===== config.mk =====
export PLATFORM = asap7
export DESIGN_NAME = alu_seq_shifter
export DESIGN_NICKNAME = d
export VERILOG_FILES = /design/src/rtl/alu_seq_shifter.sv
export SDC_FILE = /design/constraint.sdc
export NUM_CORES = 1
export LEC_CHECK = 0
export BUFFER_PORTS_ARGS = -buffer_cell BUFx2_ASAP7_75t_R
export CORE_ASPECT_RATIO = 0.75
export CORE_MARGIN = 1
export CORE_UTILIZATION = 35
export CORNER = WC
export CTS_CLUSTER_DIAMETER = 15
export DETAILED_ROUTE_END_ITERATION = 7
export SLEW_MARGIN = 20
export SYNTH_ARGS = -nofsm -noshare
export SYNTH_HDL_FRONTEND = slang
export SYNTH_SLANG_ARGS = --single-unit

===== constraint.sdc =====
# times in ps, capacitances in fF
create_clock -name clk -period 876 [get_ports clk]
set_input_delay 0 -clock clk [delete_from_list [all_inputs] [get_ports clk]]
set_output_delay 0 -clock clk [all_outputs]
set_load 5 [all_outputs]

===== src/rtl/alu_seq_shifter.sv =====
`timescale 1ns/1ps
// alu_seq_shifter: bit-serial shift/rotate unit for the ALU result mux.
// Shifts a captured operand by one bit per clock under a start/busy/done
// handshake so the control FSM can stall the pipeline.
// Ports:
//   clk, rst_n        clock, async active-low reset
//   start             request pulse, accepted in IDLE or DONE
//   op                00=SLL 01=SRL 10=SRA 11=ROR
//   operand_a, shamt  value and shift amount, captured on acceptance
//   busy              high while shifting
//   done              one-cycle completion pulse
//   result, carry     shifted value and last bit shifted/rotated out
module alu_seq_shifter #(
  parameter int unsigned WIDTH = 32,
  parameter int unsigned SHW   = 5
) (
  input  logic             clk,
  input  logic             rst_n,
  input  logic             start,
  input  logic [1:0]       op,
  input  logic [WIDTH-1:0] operand_a,
  input  logic [SHW-1:0]   shamt,
  output logic             busy,
  output logic             done,
  output logic [WIDTH-1:0] result,
  output logic             carry
);

  localparam logic [1:0] OP_SLL = 2'b00;
  localparam logic [1:0] OP_SRL = 2'b01;
  localparam logic [1:0] OP_SRA = 2'b10;

  typedef enum logic [1:0] {
    S_IDLE  = 2'b00,
    S_SHIFT = 2'b01,
    S_DONE  = 2'b10
  } state_t;

  state_t           state_q, state_d;
  logic [WIDTH-1:0] work_q, work_d;
  logic [SHW-1:0]   cnt_q, cnt_d;
  logic [1:0]       op_q, op_d;
  logic [WIDTH-1:0] result_d;
  logic             carry_d, busy_d, done_d;
  logic [WIDTH-1:0] step_val;
  logic             step_carry;

  // One-bit shift/rotate of the work register for the latched op.
  always_comb begin
    step_val   = work_q;
    step_carry = 1'b0;
    case (op_q)
      OP_SLL: begin
        step_val   = {work_q[WIDTH-2:0], 1'b0};
        step_carry = work_q[WIDTH-1];
      end
      OP_SRL: begin
        step_val   = {1'b0, work_q[WIDTH-1:1]};
        step_carry = work_q[0];
      end
      OP_SRA: begin
        step_val   = {work_q[WIDTH-1], work_q[WIDTH-1:1]};
        step_carry = work_q[0];
      end
      default: begin
        step_val   = {work_q[0], work_q[WIDTH-1:1]};
        step_carry = work_q[0];
      end
    endcase
  end

  // Next-state and next-output logic; outputs are registered from *_d.
  always_comb begin
    state_d  = state_q;
    work_d   = work_q;
    cnt_d    = cnt_q;
    op_d     = op_q;
    result_d = result;
    carry_d  = carry;
    busy_d   = 1'b0;
    done_d   = 1'b0;

    case (state_q)
      S_IDLE, S_DONE: begin
        if (start) begin
          work_d = operand_a;
          op_d   = op;
          cnt_d  = shamt;
          if (shamt == '0) begin
            // Zero shift completes straight away with the operand untouched.
            state_d  = S_DONE;
            result_d = operand_a;
            carry_d  = 1'b0;
          end else begin
            state_d = S_SHIFT;
          end
        end else begin
          state_d = S_IDLE;
        end
      end
      S_SHIFT: begin
        work_d = step_val;
        cnt_d  = cnt_q - SHW'(1);
        // Last step: publish the final value together with the bit it pushed out.
        if (cnt_q == SHW'(1)) begin
          state_d  = S_DONE;
          result_d = step_val;
          carry_d  = step_carry;
        end
      end
      default: state_d = S_IDLE;
    endcase

    busy_d = (state_d == S_SHIFT);
    done_d = (state_d == S_DONE);
  end

  // State and output registers.
  always_ff @(posedge clk or negedge rst_n) begin
    if (!rst_n) begin
      state_q <= S_IDLE;
      work_q  <= '0;
      cnt_q   <= '0;
      op_q    <= '0;
      result  <= '0;
      carry   <= 1'b0;
      busy    <= 1'b0;
      done    <= 1'b0;
    end else begin
      state_q <= state_d;
      work_q  <= work_d;
      cnt_q   <= cnt_d;
      op_q    <= op_d;
      result  <= result_d;
      carry   <= carry_d;
      busy    <= busy_d;
      done    <= done_d;
    end
  end

endmodule

# --- Word level (Yosys, flattened, before mapping) ---
# Index checks and enable logic that the tools add are counted.
word_totals:
  in_bits: 42
  out_inout_bits: 35
  wordCells: 45
  register_bits: 76
classes:
  reduce_logical: 8
  muxes: 18
  addsub: 1
  n_eq_ne: 10
ops:
  columns: ["operator", "count"]
  rows:
  - ["32-bit two-way mux", 4]
  - ["32-bit one-hot mux with 2 select lines", 2]
  - ["32-bit one-hot mux with 3 select lines", 1]
  - ["5-bit one-hot mux with 2 select lines", 1]
  - ["2-bit by 1-bit == test with 1-bit output (second input constant)", 3]
  - ["2-bit == test (second input constant)", 3]
  - ["2-bit two-way mux", 3]
  - ["2-bit inequality test (second input constant)", 3]
  - ["5-bit by 1-bit == test with 1-bit output (second input constant)", 1]
  - ["5-bit zero test", 1]
  - ["5-bit two-way mux", 1]
  - ["5-bit by 1-bit subtractor with 5-bit output (second input constant)", 1]
  - ["2-bit zero test", 2]
  - ["1-bit two-way mux", 4]
  - ["2-bit one-hot mux with 2 select lines", 1]
  - ["2-bit AND reduction", 2]
  - ["4-bit AND reduction", 1]
  - ["1-bit one-hot mux with 2 select lines", 1]
  - ["2-bit nonzero test", 1]
  - ["2-bit OR reduction", 1]

# --- Longest topological paths before layout ---
# Gate-level depths: netlist of run 1.
depth:
  depth_word: 5
  mapped_depth: 7
  depth_no_buf: 5

# --- Worst setup path before layout of run 1 ---
# OpenSTA, ideal clock, no wires.
synth_path:
  path_type: "register to register"
  from: "reg cnt_q[0]"
  to: "reg result[18]"
  setup_ps: 34.0
  slack_ps: 496.4
  synth_period_minus_slack_ps: 379.6
  arrival_time_ps: 345.6
  stages_incl_launch_ff: 6
  n_path_buf: 1
  required_time_ps: 842.0
  cell_sequence: "DFFASRHQNx1 INVx2 AND5x2 BUFx2 AO211x2 OA21x2"
synth_between:
  elab_chain_len: 3
synth_rtl:
  columns: ["item", "line", "text"]
  rows:
  - ["start: declaration", "41", "logic [SHW-1:0] cnt_q, cnt_d;"]
  - ["start signal: assignment", "132", "cnt_q <= cnt_d;"]
  - ["5-bit by 1-bit == test with 1-bit output", "105", "if (cnt_q == SHW'(1)) begin"]
  - ["2-bit inequality test (no source line)", null, null]
  - ["4-bit AND reduction (no source line)", null, null]
  - ["end signal: assignment", "134", "result <= result_d;"]
  - ["end: declaration", "25", "output logic [WIDTH-1:0] result,"]
# Every way passes these cells.
# A chain may end at the register's enable or synchronous reset.

==> results of run 1 <==
## flip-flops by register name, summed over array words and instances, names as in the netlist
name	cells
cnt_q	5
carry	1
done	1
result	32
work_q	32
busy	1
op_q	2
## stage by stage
step	area, sq um	utilization	setup slack [ps]	total power [uW]
3_5_place_dp	75.9	0.401	261	558
4_1_cts	81.9	0.433	256	616
2_1_floorplan	70.3	-	496	509
6_report	82.2	0.434	273	615
5_1_grt	82.2	0.434	250	641
3_3_place_gp	75.7	0.400	276	554
## per-layer routing
layer	up-vias	GRT usage
M6	0	0
M1	1885	-
M3	268	0.138
M2	2851	0.193
M7	-	0
M4	52	0.0299
M5	0	0.0163
## report_power, final
| part | total [uW] | leakage (uW) | internal [uW] | switching, uW |
|---|---|---|---|---|
| clock network | 51.0 | 0.0269 | 20.9 | 30.1 |
| registers | 178 | 0.187 | 145 | 32.7 |
| logic | 386 | 0.509 | 183 | 202 |
## worst max path at each step
stage / start / endpoint / slack (ps)
4_1_cts: busy$_DFF_PN0_ / result[11]$_DFFE_PN0P_ / 256
6_report: done$_DFF_PN0_ / work_q[10]$_DFFE_PN0P_ / 273
5_1_grt: done$_DFF_PN0_ / work_q[10]$_DFFE_PN0P_ / 250
3_5_place_dp: busy$_DFF_PN0_ / result[2]$_DFFE_PN0P_ / 261
2_1_floorplan: cnt_q[0]$_DFFE_PN0P_ / result[18]$_DFFE_PN0P_ / 496
3_3_place_gp: busy$_DFF_PN0_ / result[1]$_DFFE_PN0P_ / 276
## worst max-delay path: stages (launching register included)
cell	delay (ps)
DFFASRHQNx1	132
INVx2	108
OA21x2	129
BUFx3	125
OA21x2	66
## cells in the mapped netlist, types with 3 or more instances
| cell | count | share of area |
|---|---|---|
| AND2x2 | 3 | 0.0039 |
| AO211x2 | 32 | 0.11 |
| AO21x1 | 73 | 0.095 |
| BUFx2 | 28 | 0.030 |
| BUFx3 | 6 | 0.0078 |
| BUFx5 | 3 | 0.0052 |
| BUFx6f | 3 | 0.0065 |
| DFFASRHQNx1 | 74 | 0.42 |
| INVx1 | 41 | 0.027 |
| NAND2x1 | 35 | 0.046 |
| OA211x2 | 3 | 0.0052 |
| OA21x2 | 94 | 0.14 |
| OAI21x1 | 33 | 0.057 |
## logic make-up (layout without fill, tap and decap cells)
logic type | Yosys count | in the layout
compound gates | 244 | 244
buf+inv | 85 | 209
flops | 74 | 74
other cells | 1 | 74
simple gates | 48 | 48
## final cells by class
cell class / count / area, sq um / area share
timing repair buffer: 149 / 11.1 / 0.136
sequential: 74 / 28.1 / 0.341
tap: 88 / 2.57 / 0.0312
clock inverter: 5 / 0.467 / 0.00568
tie: 74 / 3.24 / 0.0394
inverter: 44 / 2.03 / 0.0247
clock buffer: 11 / 1.17 / 0.0142
multi-input combinational: 292 / 33.5 / 0.408
==> impl_metrics.json, run 1 <==
{
  "cts_buffer_depth": 2,
  "grt_util_all_layers": 0.0766,
  "routed-wl-m4_um": 143,
  "clock_latency_ps": 95,
  "synth_comb_area_leader": "compound AO/OA/AOI/OAI gates",
  "cp.arrival_ps": 668,
  "period_minus_slack_ps": 603,
  "tns_ps": 0,
  "layout.nets": 686,
  "post-place-cells": 660,
  "seq_area_frac_synth": 0.418,
  "grt_pass1_wl_mm": 2.46,
  "reg2reg_depth": 4,
  "place.gp.congestion": 0.533,
  "pin_count": 77,
  "dieWidth_um": 18.0,
  "drv_cap": 0,
  "synthXorXnorAreaFrac": 0,
  "drt_wl_total_mm": 1.56,
  "drv_slew": 0,
  "die_area_sq_um": 252,
  "synth_fa_ha_area_frac": 0,
  "whs_ps": 6.08,
  "syn2layout_area_growth_pct": 22.5,
  "post-cts-setup-buffers": 0,
  "cts_hold_buf": 59,
  "rrSetupSlack_ps": 273,
  "synth_compound_area_frac": 0.431,
  "fp.dieH_um": 14.0,
  "hold_viol": 0,
  "relSlewSlack": 0.332,
  "status": "finished, final reports clean",
  "irDropWorstVdd_uv": 2280,
  "fin_worst_skew_ps": 6.51,
  "wl_m3_um": 692,
  "synth_cells": 452,
  "final_common_cell": "BUFx2",
  "io_buffers": 76,
  "crit_path_start_kind": "flop",
  "n_fill_cell": 964,
  "r2r_end": "work_q[10]$_DFFE_PN0P_",
  "cts_tree": "done",
  "crit_fanout": 40,
  "drt_iter0_drc": 106,
  "wl_per_cell_um": 2.11,
  "dp_hpwl_mm": 1.05,
  "p_leak_uw": 0.722,
  "grt_pass1_vias": 4791,
  "synth-simple-area-share": 0.0689,
  "yosys_warnings": 1,
  "endpoint_kind": "flop",
  "cts.sinks": 74,
  "ys_seq_elements": 74,
  "h-tree-depth": 3,
  "rsz0062_at_grt": "no",
  "core_sq_um": 189,
  "grt_max_degree": 44,
  "wl_m2_um": 688,
  "yosysUniqueCellTypes": 32,
  "synth_area_sq_um": 67.1,
  "timing.rr.start": "done$_DFF_PN0_",
  "postRouteAntennaNets": 0,
  "fmax_mhz": 1660,
  "n_antenna_cell": 0,
  "tightest_slew_ps": 214,
  "drive_above_1_share": 0.475,
  "drc": 0,
  "numCtsBuffers": 9,
  "synth_async_sr_flop_share": 1.00,
  "avgSynthCellArea_sq_um": 0.149,
  "hold_class": "in -> async",
  "required_ps": 941,
  "path_clk_slew_ps": 37,
  "worstSetupPathType": "reg -> reg",
  "highest-signal-layer": "M5",
  "initial_core_util": 0.355,
  "via_count": 5056,
  "layout_common_cells": "BUFx2 (143), OA21x2 (94), DFFASRHQNx1 (74), TIEHIx1 (74), AO21x1 (73)",
  "layout.cells.non_filler": 737,
  "first_pass_iters": 3,
  "ctsRootBufferMaster": "BUFx4",
  "rows": 44,
  "via_per_inst": 6.86,
  "power_density_nw_per_um2": 7490,
  "grt_overflow_total": 0,
  "finalSetupViolations": 0,
  "ys.flop_type": "DFFASRHQNx1",
  "fin_crit_sh": 0.689
}
Power figures use the tool's default switching activity.
==> run 2: changes to the inputs <==
--- a/config.mk
+++ b/config.mk
@@ -5,6 +5,7 @@
 export SDC_FILE = /design/constraint.sdc
 export NUM_CORES = 1
 export LEC_CHECK = 0
+export ABC_AREA = 1
 export BUFFER_PORTS_ARGS = -buffer_cell BUFx2_ASAP7_75t_R
 export CORE_ASPECT_RATIO = 0.75
 export CORE_MARGIN = 1
==> constraint.sdc (replaced) <==
# times in ps, capacitances in fF
create_clock -name clk -period 530 [get_ports clk]
set_input_delay 0 -clock clk [delete_from_list [all_inputs] [get_ports clk]]
set_output_delay 0 -clock clk [all_outputs]
set_load 5 [all_outputs]
==> run 2 against run 1 <==
Net effect: setup slack lost 190 ps; clock-buffer cell count grew 3; synthesized cell count grew 15%; critical path type unchanged; critical endpoint is now result[15]$_DFFE_PN0P_; highest routed layer unchanged.
==> impl_metrics.json, run 2 <==
{
  "rsz0062_at_grt": "no",
  "h-tree-depth": 3,
  "drc": 0,
  "power_density_nw_per_um2": 10600,
  "cts_hold_buf": 90,
  "via_count": 5124,
  "fmax_mhz": 2240,
  "hold_viol": 0,
  "crit_fanout": 12,
  "seq_area_frac_synth": 0.398,
  "grt_util_all_layers": 0.0721,
  "dieWidth_um": 18.4,
  "grt_overflow_total": 0,
  "period_minus_slack_ps": 447,
  "yosysUniqueCellTypes": 27,
  "ctsRootBufferMaster": "BUFx4",
  "dp_hpwl_mm": 1.01,
  "largestRegisters": "result: 32 flops, work_q: 32 flops, cnt_q: 5 flops",
  "place.gp.congestion": 0.535,
  "yosysMostFrequentCell": "OAI21x1",
  "synth_common_cells": "OAI21x1 (97), NAND2x1 (75), DFFASRHQNx1 (74)",
  "layout_common_cells": "BUFx2 (169), OAI21x1 (97), NAND2x1 (75)",
  "wl_per_cell_um": 1.76,
  "drv_slew": 0,
  "synth_area_sq_um": 70.4,
  "drt_wl_total_mm": 1.49,
  "drv_cap": 0,
  "tns_ps": 0,
  "yosys_warnings": 1,
  "grt_pass1_wl_mm": 2.49,
  "hold_class": "in -> async",
  "synth_top_area_share": 0.398,
  "drive_above_1_share": 0.355,
  "grt_max_degree": 64,
  "post-cts-setup-buffers": 0,
  "path_clk_slew_ps": 36,
  "irDropWorstVdd_uv": 3420,
  "core_sq_um": 198,
  "crit_path_start_kind": "flop",
  "n_antenna_cell": 0,
  "required_ps": 594,
  "layout.nets": 792,
  "first_pass_iters": 3,
  "syn2layout_area_growth_pct": 25.5,
  "rows": 45,
  "drt_iter0_drc": 76,
  "power_uw": 933,
  "fin_worst_skew_ps": 5.82,
  "finalSetupViolations": 0,
  "final_common_cell": "BUFx2",
  "initial_core_util": 0.355,
  "ys.flop_type": "DFFASRHQNx1",
  "cts_tree": "done",
  "relSlewSlack": 0.356,
  "postRouteAntennaNets": 0,
  "synth_cells": 519,
  "clock_latency_ps": 92,
  "io_buffers": 76,
  "p_leak_uw": 0.816,
  "worstSetupPathType": "reg -> reg",
  "synth_area_leaders": "DFFASRHQNx1 (40%), OAI21x1 (16%), NAND2x1 (9.3%)",
  "synth_largest_area_cell": "DFFASRHQNx1",
  "avgSynthCellArea_sq_um": 0.136,
  "status": "finished, final reports clean",
  "tightest_slew_ps": 206,
  "die_area_sq_um": 262,
  "numCtsBuffers": 9,
  "pin_count": 77,
  "cts_buffer_depth": 2,
  "fin_crit_sh": 0.844,
  "ys_seq_elements": 74,
  "synth_async_sr_flop_share": 1.00,
  "grt_pass1_vias": 5059,
  "endpoint_kind": "flop",
  "cts.sinks": 74,
  "cp.arrival_ps": 511,
  "fp.dieH_um": 14.3,
  "via_per_inst": 6.07
}
==> run 2: changes by cell type after synthesis, moves of 31 or more <==
cell / before / now
NAND2x1: 35 / 75
AND2x2: 3 / 63
INVx1: 41 / 72
AO211x2: 32 / 0
AO21x1: 73 / 37
OA21x2: 94 / 1
NAND3x1: 0 / 34
OAI21x1: 33 / 97
==> run 2: layout make-up <==
class / instances / area [sq um]
well taps: 90 / 2.62
multi-input cells: 336 / 35.8
clock inverters: 1 / 0.0729
repair buffers: 179 / 13.5
clock buffers: 14 / 1.65
flip-flops and latches: 74 / 28.1
fillers: 1042 / 110
tie cells: 74 / 3.24
inverters: 76 / 3.44
==> run 2: path summary, 6_finish.rpt <==
kind                                        from                      to  slack, ps  depth (start not counted)
setup / recovery                  busy$_DFF_PN0_  result[15]$_DFFE_PN0P_         83                          5
hold / removal                             rst_n   work_q[2]$_DFFE_PN0P_          6                          5
setup reg to reg                  busy$_DFF_PN0_  result[15]$_DFFE_PN0P_         83                          5
hold reg to reg            result[2]$_DFFE_PN0P_   result[2]$_DFFE_PN0P_        111                          3
max in group asynchronous                  rst_n  work_q[20]$_DFFE_PN0P_        469                          5
min in group clk                        shamt[1]          busy$_DFF_PN0_          7                          5
==> run 2: metrics by stage <==
stage | instances | util | hold slack [ps] | instance area, sq um | worst slack (ps)
detailed placement | 739 | 0.404 | 37.8 | 80.0 | 84.9
CTS | 844 | 0.446 | 4.81 | 88.4 | 81.7
floorplan | 592 | - | -28.2 | 73.6 | 132
global placement | 739 | 0.404 | 37.3 | 80.0 | 91.2
finish | 844 | 0.446 | 5.56 | 88.4 | 82.7
global route | 844 | 0.446 | 4.53 | 88.4 | 65.8
==> run 2: cells by family (layout without fill, tap and decap cells) <==
logic type / after synthesis / in the layout / share of synthesized area
AO/OA/AOI/OAI: 143 / 143 / 0.224
flip-flops: 74 / 74 / 0.398
buffers and inverters: 108 / 270 / 0.0926
other: 1 / 74 / 0.000621
XOR/XNOR: 2 / 2 / 0.00456
AND/OR/NAND/NOR: 191 / 191 / 0.280
==> run 2: routing by layer <==
metal | up-vias | track usage | wire length (um)
M1 | 2024 | - | -
M2 | 2854 | 0.178 | 657
M3 | 206 | 0.133 | 679
M4 | 40 | 0.0258 | 116
M5 | 0 | 0.0166 | 36
M6 | 0 | 0 | 0
M7 | - | 0 | 0
==> run 2: critical path, stage by stage (launching register included) <==
cell and delay, ps:
DFFASRHQNx1 123, AND2x2 80, NAND3x2 83, BUFx5 82
NAND3x1 25, NAND2x1 22
==> run 2: power by group <==
part           switching (uW)  internal [uW]  total (uW)
registers                31.6            217         249
clock network            43.9           44.6        88.5
logic                     351            244         596
==> run 3: changes to the inputs <==
--- a/config.mk
+++ b/config.mk
@@ -5,7 +5,7 @@
 export SDC_FILE = /design/constraint.sdc
 export NUM_CORES = 1
 export LEC_CHECK = 0
-export ABC_AREA = 1
+export ABC_AREA = 0
 export BUFFER_PORTS_ARGS = -buffer_cell BUFx2_ASAP7_75t_R
 export CORE_ASPECT_RATIO = 0.75
 export CORE_MARGIN = 1
==> constraint.sdc (replaced) <==
# times in ps, capacitances in fF
create_clock -name clk -period 430 [get_ports clk]
set_input_delay 0 -clock clk [delete_from_list [all_inputs] [get_ports clk]]
set_output_delay 0 -clock clk [all_outputs]
set_load 5 [all_outputs]
==> run 3 against run 2 <==
Net effect: critical path depth is the same; die area decreased by 4.1%; maximum frequency up 7.8%; power is 37% higher; sequential power up 46%; first-iteration DRC count is 16% higher; global-route usage is 0.81 points higher; register-to-register slack got worse by 67 ps; largest cell class unchanged.
==> impl_metrics.json, run 3 (same netlist as run 1, synthesis figures left out) <==
{
  "tns_ps": 0,
  "wl_m3_um": 709,
  "power_density_nw_per_um2": 15200,
  "fp.dieH_um": 14.0,
  "fin_crit_sh": 0.964,
  "via_per_inst": 6.86,
  "irDropWorstVdd_uv": 4840,
  "grt_overflow_total": 0,
  "drc": 0,
  "startpoint": "busy$_DFF_PN0_",
  "initial_core_util": 0.355,
  "place_area_sq_um": 77.4,
  "dieWidth_um": 18.0,
  "h-tree-depth": 3,
  "drv_cap": 0,
  "layout.nets": 702,
  "drv_slew": 0,
  "grt_pass1_wl_mm": 2.57,
  "numCtsBuffers": 9,
  "relSlewSlack": 0.513,
  "cts.sinks": 74,
  "p_leak_uw": 0.759,
  "clock_latency_ps": 98,
  "routed-wl-m4_um": 147,
  "drt_wl_total_mm": 1.60,
  "crit_fanout": 23,
  "pin_count": 77,
  "postRouteAntennaNets": 0,
  "grt_pass1_vias": 4902,
  "io_buffers": 76,
  "critPathSlowestCell": "DFFASRHQNx1",
  "place.gp.congestion": 0.541,
  "via_count": 5159,
  "path_clk_slew_ps": 40,
  "ctsRootBufferMaster": "BUFx4",
  "required_ps": 497,
  "endpoint_kind": "flop",
  "rrSetupSlack_ps": 15,
  "fmax_mhz": 2410,
  "rsz0062_at_grt": "no",
  "grt_util_all_layers": 0.0802,
  "stdcell_area_sq_um": 83.8,
  "rows": 44,
  "n_antenna_cell": 0,
  "min_from": "operand_a[29]",
  "fin_worst_skew_ps": 7.80,
  "tightest_slew_ps": 156,
  "drive_above_1_share": 0.486,
  "wl_m2_um": 702,
  "preCtsSetupSlack_ps": 26.2,
  "r2r_end": "result[9]$_DFFE_PN0P_",
  "die_area_sq_um": 252,
  "largestRegisters": "result: 32 flops, work_q: 32 flops, cnt_q: 5 flops",
  "reg2reg_depth": 5,
  "status": "finished, final reports clean",
  "worstSetupPathType": "reg -> reg",
  "hold_viol": 0,
  "final_common_cell": "BUFx2",
  "worst_slack_ps": 15.3,
  "cp.arrival_ps": 481,
  "n_fill_cell": 965,
  "crit_path_start_kind": "flop",
  "hold_class": "in -> reg",
  "dp_hpwl_mm": 1.09,
  "core_sq_um": 189,
  "crit_end": "result[9]$_DFFE_PN0P_",
  "layout_common_cells": "BUFx2 (148), OA21x2 (94), DFFASRHQNx1 (74), TIEHIx1 (74), AO21x1 (73)",
  "finalSetupViolations": 0,
  "path_cells": "NAND2x2, NOR2x2, BUFx3, AO211x2, OA21x2",
  "grt_max_degree": 37,
  "cts_tree": "done",
  "wl_per_cell_um": 2.13,
  "syn2layout_area_growth_pct": 24.9,
  "drt_iter0_drc": 88,
  "period_minus_slack_ps": 415,
  "first_pass_iters": 3,
  "timing.rr.start": "busy$_DFF_PN0_",
  "slowest_delay_ps": 132,
  "cts_buffer_depth": 2,
  "power_uw": 1280
}
==> run 3: changes by cell type in the layout (fill, tap and decap cells not counted), sizes merged, moves of 3 or more <==
cell,previous run,this run
AND2,63,4
AO21,37,73
OAI21,97,33
NAND3,35,0
OA21,1,94
NAND2,76,36
AO211,0,32
NOR2,14,3
INV,77,48
OA211,0,3
BUF,193,176
==> run 3: layer usage <==
layer | part of all wire | vias to the layer above | global-route usage
M4 | 0.092 | 50 | 0.0304
M6 | 0 | 0 | 0
M5 | 0.025 | 0 | 0.0168
M3 | 0.44 | 273 | 0.144
M7 | 0 | - | 0
M1 | - | 1916 | -
M2 | 0.44 | 2920 | 0.203
==> run 3: stage by stage <==
step | cells | utilization | hold WS, ps
after floorplan | 525 | - | -28.2
after global routing | 752 | 0.443 | 3.07
after detailed placement | 673 | 0.409 | 44.4
final | 752 | 0.443 | 8.18
after CTS | 752 | 0.443 | 6.06
after global placement | 673 | 0.409 | 43.4
==> run 3: worst min-delay path by stage <==
stage                                   to  slack (ps)  depth (start not counted)
floorplan                   busy$_DFF_PN0_         -28                          0
global placement       op_q[1]$_DFFE_PN0P_          43                          2
detailed placement     op_q[1]$_DFFE_PN0P_          44                          2
CTS                    op_q[0]$_DFFE_PN0P_           6                          5
global route        result[29]$_DFFE_PN0P_           3                          5
finish              result[29]$_DFFE_PN0P_           8                          5
==> run 3: area by class of cell <==
| cell class | instances | area [sq um] | area share |
|---|---|---|---|
| Multi-Input combinational cell | 292 | 33.5 | 0.400 |
| Clock inverter | 4 | 0.292 | 0.00348 |
| Inverter | 44 | 2.03 | 0.0242 |
| Clock buffer | 11 | 1.33 | 0.0158 |
| Tap cell | 88 | 2.57 | 0.0306 |
| Timing Repair Buffer | 165 | 12.8 | 0.152 |
| Sequential cell | 74 | 28.1 | 0.335 |
| Tie cell | 74 | 3.24 | 0.0386 |
==> run 3: worst max-delay path: cells and delay by family (launching register included) <==
kind	cells	cell delay (ps)
flops	1	132
compound gates	2	98
buf+inv	1	72
simple gates	2	70
==> run 3: timing repair <==
| item | in CTS | in global routing |
|---|---|---|
| endpoints found under the hold margin | 114 | 0 |
| hold buffers | 64 | 0 |
| setup buffers | 0 | 0 |
==> run 3: report_power, final <==
group          internal [uW]  leakage, uW  switching (uW)
clock                   47.7       0.0276            58.1
sequential               296        0.187            66.0
combinational            387        0.545             419
total                    731        0.759             543
